--- src/rtl/register_write_arbiter_if.sv ---
// register_write_arbiter_if
//   Write-path bundle between the requesters and the register write arbiter.
//   Parameters must match the arbiter instance: REQ requesters, W data bits,
//   A address bits (2**A registers).
//   Signals:
//     req_valid [REQ]    per-requester write request (level)
//     req_addr  [REQ*A]  packed addresses, requester i at [i*A +: A]
//     req_data  [REQ*W]  packed data, requester i at [i*W +: W]
//     req_ready [REQ]    one-cycle completion pulse to the granted requester
//     wr_en     [2**A]   one-hot register write strobes
//     wr_data   [W]      shared register data bus
//     grant_id           current owner, meaningful while busy
//     busy               arbiter is sequencing a write
//   Modports: master = requester side, slave = arbiter side.
interface register_write_arbiter_if #(
  parameter int REQ = 4,
  parameter int W   = 3,
  parameter int A   = 3
) ();
  localparam int ID_W = $clog2(REQ);
  localparam int NREG = 1 << A;

  logic [REQ-1:0]   req_valid;
  logic [REQ*A-1:0] req_addr;
  logic [REQ*W-1:0] req_data;
  logic [REQ-1:0]   req_ready;
  logic [NREG-1:0]  wr_en;
  logic [W-1:0]     wr_data;
  logic [ID_W-1:0]  grant_id;
  logic             busy;

  modport master (
    output req_valid, req_addr, req_data,
    input  req_ready, wr_en, wr_data, grant_id, busy
  );

  modport slave (
    input  req_valid, req_addr, req_data,
    output req_ready, wr_en, wr_data, grant_id, busy
  );
endinterface

--- src/rtl/register_write_arbiter.sv ---
// register_write_arbiter
//   Shares the single write path of a latch-based register bank between REQ
//   requesters. One requester is granted at a time (round-robin) and each
//   write is sequenced SETUP -> STROBE -> HOLD so wr_data is stable before,
//   during and after the level-sensitive write enable.
//   Ports:
//     clk    rising-edge clock
//     reset  synchronous, active-high
//     bus    register_write_arbiter_if.slave (requests in, strobes/data out)
//   All outputs are registered.
//   Optional build macro REGWR_ARB_FIXED_PRIO_EN: requester 0 always wins
//   when valid; the others share round-robin, and rr_ptr only advances on
//   their grants.
module register_write_arbiter #(
  parameter int REQ = 4,
  parameter int W   = 3,
  parameter int A   = 3
) (
  input  logic                    clk,
  input  logic                    reset,
  register_write_arbiter_if.slave bus
);
  localparam int ID_W = $clog2(REQ);
  localparam int NREG = 1 << A;

  typedef enum logic [1:0] {IDLE, SETUP, STROBE, HOLD} state_t;

  state_t          state, state_nxt;
  logic [ID_W-1:0] rr_ptr, rr_ptr_nxt;
  logic [ID_W-1:0] winner;
  logic [A-1:0]    cap_addr, cap_addr_nxt;
  logic [W-1:0]    wr_data_q, wr_data_nxt;
  logic [NREG-1:0] wr_en_q, wr_en_nxt;
  logic [REQ-1:0]  ready_q, ready_nxt;
  logic [ID_W-1:0] grant_q, grant_nxt;
  logic            busy_q, busy_nxt;
  logic            found;

  // (base + k) mod REQ, for k in 0..REQ
  function automatic logic [ID_W-1:0] wrap_add(input logic [ID_W-1:0] base, input int k);
    int s;
    s = int'(base) + k;
    if (s >= REQ) s = s - REQ;
    return ID_W'(s);
  endfunction

  // Round-robin search starting at rr_ptr; first valid requester wins.
  always_comb begin
    winner = '0;
    found  = 1'b0;
    for (int k = 0; k < REQ; k++) begin
      if (!found && bus.req_valid[wrap_add(rr_ptr, k)]) begin
        found  = 1'b1;
        winner = wrap_add(rr_ptr, k);
      end
    end
`ifdef REGWR_ARB_FIXED_PRIO_EN
    if (bus.req_valid[0]) winner = '0;
`else
`endif
  end

  // Next state and next registered outputs. wr_data_q doubles as the
  // captured data register; grant_q doubles as the captured winner.
  always_comb begin
    state_nxt    = state;
    rr_ptr_nxt   = rr_ptr;
    cap_addr_nxt = cap_addr;
    wr_data_nxt  = wr_data_q;
    grant_nxt    = grant_q;
    busy_nxt     = busy_q;
    wr_en_nxt    = '0;
    ready_nxt    = '0;
    case (state)
      IDLE: begin
        if (found) begin
          state_nxt = SETUP;
          busy_nxt  = 1'b1;
          grant_nxt = winner;
          for (int i = 0; i < REQ; i++) begin
            if (ID_W'(i) == winner) begin
              wr_data_nxt  = bus.req_data[i*W +: W];
              cap_addr_nxt = bus.req_addr[i*A +: A];
            end
          end
        end
      end
      SETUP: begin
        state_nxt           = STROBE;
        wr_en_nxt[cap_addr] = 1'b1;
      end
      STROBE: begin
        state_nxt          = HOLD;
        ready_nxt[grant_q] = 1'b1;
      end
      HOLD: begin
        state_nxt = IDLE;
        busy_nxt  = 1'b0;
`ifdef REGWR_ARB_FIXED_PRIO_EN
        if (grant_q != '0) rr_ptr_nxt = wrap_add(grant_q, 1);
`else
        rr_ptr_nxt = wrap_add(grant_q, 1);
`endif
      end
      default: state_nxt = IDLE;
    endcase
  end

  always_ff @(posedge clk) begin
    if (reset) begin
      state     <= IDLE;
      rr_ptr    <= '0;
      cap_addr  <= '0;
      wr_data_q <= '0;
      wr_en_q   <= '0;
      ready_q   <= '0;
      grant_q   <= '0;
      busy_q    <= 1'b0;
    end else begin
      state     <= state_nxt;
      rr_ptr    <= rr_ptr_nxt;
      cap_addr  <= cap_addr_nxt;
      wr_data_q <= wr_data_nxt;
      wr_en_q   <= wr_en_nxt;
      ready_q   <= ready_nxt;
      grant_q   <= grant_nxt;
      busy_q    <= busy_nxt;
    end
  end

  assign bus.wr_en     = wr_en_q;
  assign bus.wr_data   = wr_data_q;
  assign bus.req_ready = ready_q;
  assign bus.grant_id  = grant_q;
  assign bus.busy      = busy_q;
endmodule

--- src/flat_wrapper.sv ---
// flat-port wrapper written by rule: the top's interface ports become plain ports
module register_write_arbiter_flat 
#(
  parameter int REQ = 4,
  parameter int W   = 3,
  parameter int A   = 3
)
  (clk, reset, bus_req_valid, bus_req_addr, bus_req_data, bus_req_ready, bus_wr_en, bus_wr_data, bus_grant_id, bus_busy);
  register_write_arbiter_if #(.REQ(REQ), .W(W), .A(A)) bus_i ();
  input  logic clk;
  input  logic reset;
  input wire logic [$bits(bus_i.req_valid)-1:0] bus_req_valid;
  input wire logic [$bits(bus_i.req_addr)-1:0] bus_req_addr;
  input wire logic [$bits(bus_i.req_data)-1:0] bus_req_data;
  output wire logic [$bits(bus_i.req_ready)-1:0] bus_req_ready;
  output wire logic [$bits(bus_i.wr_en)-1:0] bus_wr_en;
  output wire logic [$bits(bus_i.wr_data)-1:0] bus_wr_data;
  output wire logic [$bits(bus_i.grant_id)-1:0] bus_grant_id;
  output wire logic [$bits(bus_i.busy)-1:0] bus_busy;
  assign bus_i.req_valid = bus_req_valid;
  assign bus_i.req_addr = bus_req_addr;
  assign bus_i.req_data = bus_req_data;
  assign bus_req_ready = bus_i.req_ready;
  assign bus_wr_en = bus_i.wr_en;
  assign bus_wr_data = bus_i.wr_data;
  assign bus_grant_id = bus_i.grant_id;
  assign bus_busy = bus_i.busy;
  register_write_arbiter #(.REQ(REQ), .W(W), .A(A)) u_core (.clk(clk), .reset(reset), .bus(bus_i));
endmodule
--- config.mk ---
export PLATFORM = asap7
export DESIGN_NAME = register_write_arbiter_flat
export DESIGN_NICKNAME = d
export VERILOG_FILES = /design/src/rtl/register_write_arbiter_if.sv /design/src/rtl/register_write_arbiter.sv /design/src/flat_wrapper.sv
export SDC_FILE = /design/constraint.sdc
export NUM_CORES = 1
export LEC_CHECK = 0
export ABC_AREA = 1
export BUFFER_PORTS_ARGS = -buffer_cell BUFx2_ASAP7_75t_R
export CAP_MARGIN = 20
export CORE_ASPECT_RATIO = 1.1
export CORE_UTILIZATION = 50
export CORNER = BC
export CTS_BUF_LIST = BUFx4_ASAP7_75t_R BUFx8_ASAP7_75t_R
export DETAILED_ROUTE_END_ITERATION = 8
export GPL_ROUTABILITY_DRIVEN = 0
export MAX_ROUTING_LAYER = M5
export PLACE_DENSITY = 0.8
export SLEW_MARGIN = 10
export SYNTH_ARGS = -nofsm -noshare
export SYNTH_HDL_FRONTEND = slang
export SYNTH_SLANG_ARGS = --single-unit
--- constraint.sdc ---
# times in ps, capacitances in fF
create_clock -name clk -period 715 [get_ports clk]
set_input_delay 35.75 -clock clk [delete_from_list [all_inputs] [get_ports clk]]
set_output_delay 35.75 -clock clk [all_outputs]
set_load 1 [all_outputs]
=== Word level (Yosys, flattened, before mapping) ===
Index checks and enable logic that the tools add are counted.

* Register bits after elaboration: 25
* Latch bits: 0
* Bits in writable memories: 0
* Bits in read-only memories: 0
* Bits of input ports: 30
* Output and inout port bits: 18
* Word-level logic and storage cells: 93
* Memories kept: 0

* Add/sub/neg operators: 9
* Multiply operators: 0
* Div/mod/pow operators: 0
* Magnitude comparators: 13
* Equality and inequality tests: 7
* Shifts and indexed selects: 0
* Mux-type cells: 37
* Bitwise logic cells: 2
* Reductions and logical operators: 17

{| class="wikitable"
|+ Operator list
! operator !! count
|-
| $mux 3 || 8
|-
| $mux 2 || 10
|-
| $lt 2x3->1 const B || 5
|-
| $ge 3x3->1 const B || 4
|-
| $mux 1 || 11
|-
| $sub 2x1->2 const B || 5
|-
| $bmux 1 s2 || 4
|-
| $pmux 2 s4 || 1
|-
| $add 2x1->3 const B || 2
|-
| $add 2x2->3 const B || 2
|-
| $logic_and 1x1->1 || 5
|-
| $eq 2x2->1 const A || 2
|-
| $eq 2x2->1 const B || 2
|-
| $logic_not 2->1 || 2
|-
| $lt 3x4->1 const B || 1
|-
| $reduce_and 2->1 || 2
|-
| $reduce_bool 4->1 || 1
|-
| $reduce_or 2->1 || 2
|-
| $demux 1 s3 || 1
|-
| $ge 2x3->1 const B || 1
|-
| $ge 3x1->1 const B || 1
|-
| $logic_not 1->1 || 3
|-
| $reduce_and 3->1 || 1
|-
| $demux 1 s2 || 1
|-
| 7 further kinds || 8
|}

=== Logic depth before layout (Yosys ltp) ===
Gate-level depths: netlist (run 1).

* Word-level depth: 19
* Mapped depth: 15
* Mapped depth without buffers: 13

=== Least setup slack after synthesis (run 1) ===
No wires, ideal clock.

* Path type: register -> register
* Start: reg u_core.rr_ptr[0]
* End: reg u_core.wr_data_q[0] (netlist: u_core.bus.wr_data[0])
* Library setup time: 14.4 ps
* Arrival time: 234.4 ps
* Required time: 700.6 ps
* Setup slack: 466.2 ps
* Cell stages (with the launch flop): 14
* Buffers on the path: 1
* Clock period less this slack: 248.8 ps
* Path through: DFFHQNx1 BUFx12f INVx5 NAND2x2 NAND2x1 NAND2x1 NAND2x2 NOR2x2 NOR2x2 OAI21x1 NOR2x2 AOI21x1 OAI21x1 AOI21x1

* Word-level cells in the longest chain between the ends: 18
* Elaborated cells between the ends (all ways): 46
* Those cells by class: add/sub: 7; order compare: 4; eq/ne: 3; mux: 23; reduce/logical: 9

{| class="wikitable"
|+ Ends and longest elaborated chain
! element !! RTL line !! source
|-
| start: declaration || register_write_arbiter.sv:29 || <nowiki>logic [ID_W-1:0] rr_ptr, rr_ptr_nxt;</nowiki>
|-
| start signal: assignment || register_write_arbiter.sv:121 || <nowiki>rr_ptr <= rr_ptr_nxt;</nowiki>
|-
| parallel branches: the longest is 18 deep, another holds $add 2x1->3 || n/a ||
|-
| end signal: assignment || register_write_arbiter.sv:123 || <nowiki>wr_data_q <= wr_data_nxt;</nowiki>
|-
| end: declaration || register_write_arbiter.sv:32 || <nowiki>logic [W-1:0] wr_data_q, wr_data_nxt;</nowiki>
|}

Parallel ways; which one is timed is not known. The select of a mux whose other input is x is not followed.
A chain may end at the register's enable or synchronous reset.

=== Worst setup path after layout (run 1) ===
* Start: reg u_core.rr_ptr[0]
* End: reg u_core.wr_data_q[1] (netlist: u_core.bus.wr_data[1])

Same word-level chain as after synthesis.

==> impl_metrics.yaml, run 1 <==
timing:
  timing.fmax_mhz: 2980
  worstMarginPinSlew_ps: 169
  holdWs_ps: 8.79
  slew_violations: 0
  fin_crit_ps: 335
  setup_viol: 0
  rsz0062_at_grt: "no"
  hold_violations: 0
  fin_tns_setup_ps: 0
  finalCritPeriodShare_pct: 46.9
  clock_skew_ps: 2.07
  slew-limit-headroom_pct: 47.3
floorplanning:
  io_pins: 48
  die_y_um: 9.55
  start_util_pct: 52.2
  die_area_um2: 84.6
  core-area_um2: 49.6
  rows: 27
  die_w_um: 8.86
critical_path:
  critical_path_class: "reg -> reg"
  startpoint_type: "register"
  reg2reg_depth: 12
  crit_fanout: 16
  rr_startpoint: "u_core.rr_ptr[0]$_SDFFE_PP0P_"
  cp-end-kind: "register"
  regToRegEndpoint: "u_core.bus.wr_data[1]$_SDFFE_PP0P_"
  crit_arrival_ps: 366
  critical_path_required_ps: 745
  r2r_slack_ps: 380
synth:
  ys_ff_latch: 25
  synthCells: 214
  synth.avg_cell_area_um2: 0.121
  synth.distinct_cells: 23
  yosysSeqAreaShare_pct: 28.2
  netlist_area_um2: 25.9
  ys_warn_count: 1
  synth.net_count: 244
clock_network:
  htree_num_levels: 1
  cts_buffers: 3
  cts_hold_buffers: 0
  cts-resized-gates: 0
  cts_sinks: 25
  cts.path.max_buffers: 2
  cts_setup_buffers: 0
  cts.clk_slew.worst_paths_ps: 19
  cts-root-buf: "BUFx4"
  cts_tree: "done"
  clock_latency_ps: 39
worst_hold_path:
  min_from: "reset"
  min_path_cells: 2
  hp-class: "in -> reg"
  min_to: "u_core.bus.wr_data[2]$_SDFFE_PP0P_"
drt:
  vias: 1752
  drtPass1Iterations: 2
  drtIter0Drc: 17
  drt_wl_total_um: 400
  wl_per_cell_um: 1.28
  drc: 0
  drtAntennaViolNets: 0
  via_per_inst: 5.60
layout:
  diodes: 0
  drive_above_1_share_pct: 33.6
  syn2layout_area_growth_pct: 17.2
  num-nets-final: 290
flow_run:
  maxCapViolCount: 0
power:
  p_sw_share_pct: 38.4
  power_frac_seq_pct: 39.8
  clock_power_share_pct: 17.2
  p_per_area_mw_per_mm2: 5440
  p_switching_uw: 63.4
  p_int_uw: 102
  p_comb_share_pct: 42.9
  vdd_ir_drop_max_uv: 1150
  p_leak_nw: 18.0
place:
  dp_hpwl_um: 344
  portBuffers: 47
global_route:
  grt_pass1_vias: 1731
  grt_pass1_wl_um: 694
  grt_max_degree: 17
  grt_use_total_pct: 8.02
  grt_overflow: 0
outcome:
  outcome: "complete, no violations"
per-layer routing:
metal / vias to the layer above / share of wire [%] / routed length (um) / track usage, %
M7: - / 0 / 0 / -
M6: 0 / 0 / 0 / -
M5: 0 / 4.8 / 19 / 2.64
M4: 27 / 8.3 / 33 / 1.08
M3: 80 / 49 / 197 / 12.8
M2: 876 / 37 / 149 / 13.3
M1: 769 / - / - / -
cells in the final DEF, fill, tap and decap left out, types with 2 or more instances in the layout:
cell,Yosys,routed
AND2x2,5,5
AND3x1,16,16
AO21x1,14,14
AOI21x1,20,20
BUFx2,2,47
BUFx4,0,4
DFFHQNx1,25,25
INVx1,39,39
NAND2x1,19,19
NAND2x2,10,10
NAND3x1,9,9
NOR2x1,9,9
NOR2x2,9,9
OA211x2,2,2
OA21x2,7,7
OAI21x1,18,18
cell usage after synthesis:
library cell / number / area [um2]
INVx5: 1 / 0.102
INVx1: 39 / 1.71
NAND2x2: 10 / 1.46
XOR2x1: 1 / 0.175
XOR2x2: 1 / 0.160
XNOR2x1: 1 / 0.175
NOR2x2: 9 / 1.31
NOR2x1: 9 / 0.787
OA211x2: 2 / 0.233
NOR3x1: 1 / 0.160
DFFHQNx1: 25 / 7.29
OAI21x1: 18 / 2.10
NAND3x1: 9 / 1.44
AND2x2: 5 / 0.437
AOI21x1: 20 / 2.33
AND3x1: 16 / 1.40
BUFx12f: 2 / 0.525
NAND2x1: 19 / 1.66
INVx2: 1 / 0.0583
BUFx2: 2 / 0.146
AO21x1: 14 / 1.22
OA21x2: 7 / 0.714
BUFx6f: 2 / 0.292
worst max-delay path, stage by stage (launching register included):
cell	delay, ps
DFFHQNx1	108
INVx5	24
NAND2x2	12
NAND2x1	11
NAND2x1	19
NAND2x2	15
NOR2x2	13
NOR2x2	10
OAI21x1	37
NOR2x2	31
AOI21x1	18
OAI21x1	10
AOI21x1	9
per-stage QoR:
stage               power, mW  instance area [um2]  util (%)  setup slack [ps]  instances
finish                  0.165                 30.3      61.2               380        313
global route            0.171                 30.3      61.2               364        313
CTS                     0.166                 30.3      61.2               380        313
detailed placement      0.139                 29.9      60.3               381        309
global placement        0.139                 29.9      60.3               384        309
floorplan               0.130                 25.9         -               466        214
cell families (layout without fill, tap and decap cells):
group                  Yosys count  count (layout)  synth area share [%]
AND/OR/NAND/NOR                 78              78                  33.4
AO/OA/AOI/OAI                   61              61                  25.5
buffers and inverters           47              92                  10.9
flip-flops                      25              25                  28.2
XOR/XNOR                         3               3                  1.97
cell type report:
class / count / area (um2)
well taps: 54 / 1.57
clock buffers: 4 / 0.408
multi-input cells: 142 / 15.8
flip-flops and latches: 25 / 7.29
fillers: 263 / 19.3
inverters: 41 / 1.87
repair buffers: 47 / 3.43
power by group through the flow:
stage / Sequential, mW / Combinational [mW] / Clock, mW
after floorplan: 0.0659 / 0.0638 / 0
after detailed placement: 0.0679 / 0.0713 / 0
final: 0.0658 / 0.0709 / 0.0285
after global routing: 0.0662 / 0.0745 / 0.0305
after CTS: 0.0659 / 0.0715 / 0.0286
after global placement: 0.0679 / 0.0710 / 0
how the worst max path moves through the flow:
stage                     cells after the start                          start  slack, ps                            endpoint
after floorplan                              13  u_core.rr_ptr[0]$_SDFFE_PP0P_        466  u_core.bus.wr_data[0]$_SDFFE_PP0P_
after global placement                       12  u_core.rr_ptr[0]$_SDFFE_PP0P_        384     u_core.cap_addr[2]$_SDFFE_PP0P_
after detailed placement                     12  u_core.rr_ptr[0]$_SDFFE_PP0P_        381     u_core.cap_addr[1]$_SDFFE_PP0P_
after CTS                                    12  u_core.rr_ptr[0]$_SDFFE_PP0P_        380     u_core.cap_addr[2]$_SDFFE_PP0P_
after global routing                         12  u_core.rr_ptr[0]$_SDFFE_PP0P_        364     u_core.cap_addr[1]$_SDFFE_PP0P_
final                                        12  u_core.rr_ptr[0]$_SDFFE_PP0P_        380  u_core.bus.wr_data[1]$_SDFFE_PP0P_
sequential cells by signal, indices dropped and copies added, names as in the netlist:
register / flops
u_core.bus.wr_en: 8
u_core.bus.req_ready: 4
u_core.bus.wr_data: 3
u_core.cap_addr: 3
u_core.bus.grant_id: 2
u_core.rr_ptr: 2
u_core.state: 2
u_core.bus.busy: 1
Note: power is estimated with default switching activity, not from simulation.
==> run 2, diff against run 1 <==
- clock period: 715 -> 335 ps (I/O delays scaled with it)
==> impl_metrics.yaml, run 2 (same netlist as run 1, synthesis figures left out) <==
critical_path:
  crit_chain: "INVx5 -> NAND2x2 -> NAND2x1 -> NAND2x1 -> NAND2x2 -> NOR2x2 -> NOR2x2 -> OAI21x1 -> NOR2x2 -> AOI21x1 -> OAI21x1 -> AOI21x1 -> BUFx2"
  crit_arrival_ps: 339
  critical_path.most_common_cell: "NOR2x2"
  cp-end-kind: "register"
  cpMaxStageDelayCell: "DFFHQNx1"
  critical_path_required_ps: 369
  critical_path_class: "reg -> reg"
  startpoint_type: "register"
  critPathMaxStageDelay_ps: 76
  crit_fanout: 10
  reg2reg_depth: 13
layout:
  final_cells: 321
  largest_reg_flops: 8
  drive_above_1_share_pct: 35.6
  diodes: 0
  num-nets-final: 298
  layout_commonest_cell: "BUFx2"
  syn2layout_area_growth_pct: 19.4
  final_cell_mix: "BUFx2 (52), INVx1 (39), DFFHQNx1 (25), AOI21x1 (20), NAND2x1 (19)"
place:
  dp_hpwl_um: 360
  dpl.cell_count: 312
  portBuffers: 47
clock_network:
  cts_setup_buffers: 0
  cts-resized-gates: 0
  clock_latency_ps: 39
  htree_num_levels: 1
  cts_sinks: 25
  cts_tree: "done"
  cts-root-buf: "BUFx4"
  cts_buffers: 3
  cts.clk_slew.worst_paths_ps: 20
  cts.path.max_buffers: 2
drt:
  wl_per_cell_um: 1.32
  drtPass1Iterations: 2
  drt_wl_total_um: 423
  vias: 1840
  drtAntennaViolNets: 0
  drtIter0Drc: 8
  wl_m4_um: 23
  wl_m2_um: 173
  dr_wl_m3_um: 203
  via_per_inst: 5.73
  drc: 0
floorplanning:
  io_pins: 48
  rows: 27
  die_area_um2: 84.6
  die_w_um: 8.86
  core-area_um2: 49.6
  die_y_um: 9.55
  start_util_pct: 52.2
timing:
  timing.fmax_mhz: 3280
  fin_tns_setup_ps: 0
  hold_violations: 0
  setup_viol: 0
  rsz0062_at_grt: "no"
  finalCritPeriodShare_pct: 91.1
  worstMarginPinSlew_ps: 89.4
  clock_skew_ps: 1.43
  slew_violations: 0
  fin_crit_ps: 305
  slew-limit-headroom_pct: 72.1
global_route:
  grt_pass1_wl_um: 731
  grt_use_total_pct: 8.48
  grt_max_degree: 15
  grt_pass1_vias: 1786
  grt_overflow: 0
worst_hold_path:
  min_path_cells: 5
  hp-class: "in -> reg"
outcome:
  outcome: "complete, no violations"
power:
  vdd_ir_drop_max_uv: 2580
  power.total_uw: 352
  p_per_area_mw_per_mm2: 11400
  p_leak_nw: 18.6
flow_run:
  maxCapViolCount: 0
[run 2: cell types whose count changed in the layout (fill, tap and decap cells not counted)]
cell	previous run	this run
BUFx4	4	3
BUFx2	47	52
INVx2	1	2
BUFx3	0	3
[run 2: power by group]
group          internal, mW  total (mW)  leakage (nW)  switching, mW
Combinational        0.0619       0.156          14.3         0.0940
Clock                0.0227      0.0566         0.261         0.0340
Sequential            0.128       0.139          4.07         0.0109
[run 2: worst paths after layout]
kind / startpoint / endpoint / slack [ps]
max: u_core.rr_ptr[0]$_SDFFE_PP0P_ / u_core.cap_addr[0]$_SDFFE_PP0P_ / 30
min: bus_req_addr[11] / u_core.cap_addr[2]$_SDFFE_PP0P_ / 0.6
max reg2reg: u_core.rr_ptr[0]$_SDFFE_PP0P_ / u_core.cap_addr[0]$_SDFFE_PP0P_ / 30
min reg2reg: u_core.bus.grant_id[1]$_SDFFE_PP0P_ / u_core.bus.req_ready[1]$_SDFF_PP0_ / 45
[run 2: what timing repair did]
action | in CTS | in global routing
hold buffers | 5 | 0
hold endpoints to repair | 6 | 0
endpoints found under the setup margin | 0 | 0
[run 2: layout make-up]
| cell class | count | area, um2 |
|---|---|---|
| flip-flops and latches | 25 | 7.29 |
| clock inverters | 1 | 0.0583 |
| inverters | 41 | 1.87 |
| repair buffers | 55 | 4.05 |
| multi-input cells | 142 | 15.8 |
| well taps | 54 | 1.57 |
| fillers | 294 | 18.7 |
| clock buffers | 3 | 0.306 |
[run 2: metal layers]
metal / GRT usage [%] / up-vias / part of all wire, %
M1: - / 785 / -
M7: - / - / 0
M4: 0.690 / 29 / 5.4
M3: 13.2 / 85 / 48
M2: 14.6 / 941 / 41
M6: - / 0 / 0
M5: 3.05 / 0 / 5.2
[run 2: critical path, delay by kind of cell, from the launching register on]
kind / cells / cell delay (ps)
compound gates: 4 / 72
buf+inv: 2 / 33
flops: 1 / 76
simple gates: 7 / 111
[run 2: through the flow]
step	worst slack (ps)	util [%]	hold WS (ps)	instance area (um2)
after global routing	21.7	62.3	1.73	30.9
after CTS	32.3	62.3	0.447	30.9
final	29.9	62.3	0.560	30.9
after floorplan	86.2	-	30.7	25.9
after global placement	48.7	60.9	34.4	30.2
after detailed placement	42.5	60.9	34.3	30.2
==> run 3, diff against run 2 <==
- PLACE_DENSITY: 0.8 -> 0.76
==> impl_metrics.yaml, run 3 (same netlist as run 1, synthesis figures left out) <==
power:
  p_comb_share_pct: 43.3
  power.total_uw: 355
  vdd_ir_drop_max_uv: 2290
  p_leak_nw: 18.4
  clock_power_share_pct: 17.4
  power_frac_seq_pct: 39.3
  p_per_area_mw_per_mm2: 11600
  p_switching_uw: 137
  p_sw_share_pct: 38.6
  p_int_uw: 218
drt:
  via_per_inst: 5.66
  dr_wl_m3_um: 194
  drt_wl_total_um: 415
  drtIter0Drc: 32
  drtPass1Iterations: 3
  drc: 0
  drtAntennaViolNets: 0
  wl_m2_um: 164
  wl_m4_um: 28
  vias: 1794
  wl_per_cell_um: 1.31
timing:
  setup_viol: 0
  fin_tns_setup_ps: 0
  finalWorstSetupSlack_ps: 44.2
  worstMarginPinSlew_ps: 90.6
  fin_crit_ps: 291
  finalCritPeriodShare_pct: 86.8
  slew_violations: 0
  timing.fmax_mhz: 3440
  hold_violations: 0
  clock_skew_ps: 1.79
  rsz0062_at_grt: "no"
  holdWs_ps: 0.172
  slew-limit-headroom_pct: 71.7
floorplanning:
  die_area_um2: 84.6
  core-area_um2: 49.6
  die_w_um: 8.86
  die_y_um: 9.55
  rows: 27
  io_pins: 48
  start_util_pct: 52.2
critical_path:
  critical_path_class: "reg -> reg"
  crit_arrival_ps: 321
  cpMaxStageDelayCell: "DFFHQNx1"
  cp-end-kind: "register"
  critical_path.most_common_cell: "NOR2x2"
  critical_path_required_ps: 366
  startpoint_type: "register"
  critPathBufInv: 2
  critPathMaxStageDelay_ps: 74
  r2r_slack_ps: 44
  crit_fanout: 12
  crit_chain: "BUFx3 -> NAND2x2 -> NAND2x2 -> NOR2x2 -> NOR2x2 -> INVx1 -> NOR3x1 -> NOR2x2 -> NOR2x2 -> AOI21x1 -> OAI21x1 -> AOI21x1"
  cp_top_family: "simple AND/OR/NAND/NOR gates"
global_route:
  grt_pass1_vias: 1757
  grt_max_degree: 14
  grt_pass1_wl_um: 730
  grt_overflow: 0
  grt_use_total_pct: 8.47
layout:
  postLayoutCoreUtil_pct: 61.8
  largest_reg_flops: 8
  fillerInstances: 298
  syn2layout_area_growth_pct: 18.4
  layout_commonest_cell: "BUFx2"
  num-nets-final: 294
  drive_above_1_share_pct: 34.6
  final_cell_mix: "BUFx2 (49), INVx1 (39), DFFHQNx1 (25), AOI21x1 (20), NAND2x1 (19)"
  diodes: 0
place:
  portBuffers: 47
  pre_cts_ws_ps: 44.1
  dp_hpwl_um: 360
clock_network:
  cts_buffers: 3
  cts-resized-gates: 0
  cts.path.max_buffers: 2
  cts_tree: "done"
  cts-root-buf: "BUFx4"
  htree_num_levels: 1
  cts.clk_slew.worst_paths_ps: 19
  clock_latency_ps: 40
  cts_sinks: 25
outcome:
  outcome: "complete, no violations"
flow_run:
  maxCapViolCount: 0
worst_hold_path:
  hp-class: "in -> reg"
-- run 3: cell types whose count changed in the layout (fill, tap and decap cells not counted), sizes merged --
cell,previous run,this run
BUF,58,55
INV,42,41
-- run 3: area by class of cell --
type	instances	area (um2)	area share, %
multi-input cells	142	15.8	51.5
flip-flops and latches	25	7.29	23.8
repair buffers	51	3.75	12.2
inverters	41	1.87	6.09
well taps	54	1.57	5.14
clock buffers	4	0.408	1.33
-- run 3: final timing paths --
| kind | startpoint | to | cells after the start |
|---|---|---|---|
| setup / recovery | u_core.rr_ptr[0]$_SDFFE_PP0P_ | u_core.bus.wr_data[2]$_SDFFE_PP0P_ | 12 |
| hold / removal | bus_req_data[10] | u_core.bus.wr_data[1]$_SDFFE_PP0P_ | 5 |
| setup reg to reg | u_core.rr_ptr[0]$_SDFFE_PP0P_ | u_core.bus.wr_data[2]$_SDFFE_PP0P_ | 12 |
| hold reg to reg | u_core.bus.grant_id[1]$_SDFFE_PP0P_ | u_core.bus.req_ready[1]$_SDFF_PP0_ | 1 |
-- run 3: power by group through the flow --
stage / Combinational (mW) / Sequential, mW / Clock, mW
6_report: 0.153 / 0.139 / 0.0619
5_1_grt: 0.161 / 0.140 / 0.0659
4_1_cts: 0.154 / 0.139 / 0.0625
3_5_place_dp: 0.154 / 0.144 / 0
3_3_place_gp: 0.153 / 0.144 / 0
2_1_floorplan: 0.136 / 0.141 / 0
-- run 3: routing by layer --
| layer | part of all wire (%) | global-route usage, % | up-vias |
|---|---|---|---|
| M6 | 0 | - | 0 |
| M5 | 6.3 | 3.52 | 0 |
| M4 | 6.7 | 0.986 | 30 |
| M3 | 47 | 12.6 | 83 |
| M1 | - | - | 777 |
| M2 | 40 | 14.6 | 904 |
| M7 | 0 | - | - |
-- run 3: per-stage QoR --
step	cells	cell area, um2
6_report	317	30.7
5_1_grt	317	30.7
4_1_cts	316	30.6
3_5_place_dp	311	30.1
3_3_place_gp	311	30.1
2_1_floorplan	214	25.9
-- run 3: tightest hold or removal path, delay by kind of cell --
family / cells / cell delay, ps
buffers and inverters: 2 / 16
AO/OA/AOI/OAI: 3 / 20
-- run 3: what timing repair did --
| action | in CTS | in global routing |
|---|---|---|
| hold buffers | 1 | 1 |
| hold endpoints to repair | 6 | 1 |
| setup endpoints to repair | 0 | 0 |
| setup buffers | 0 | 0 |
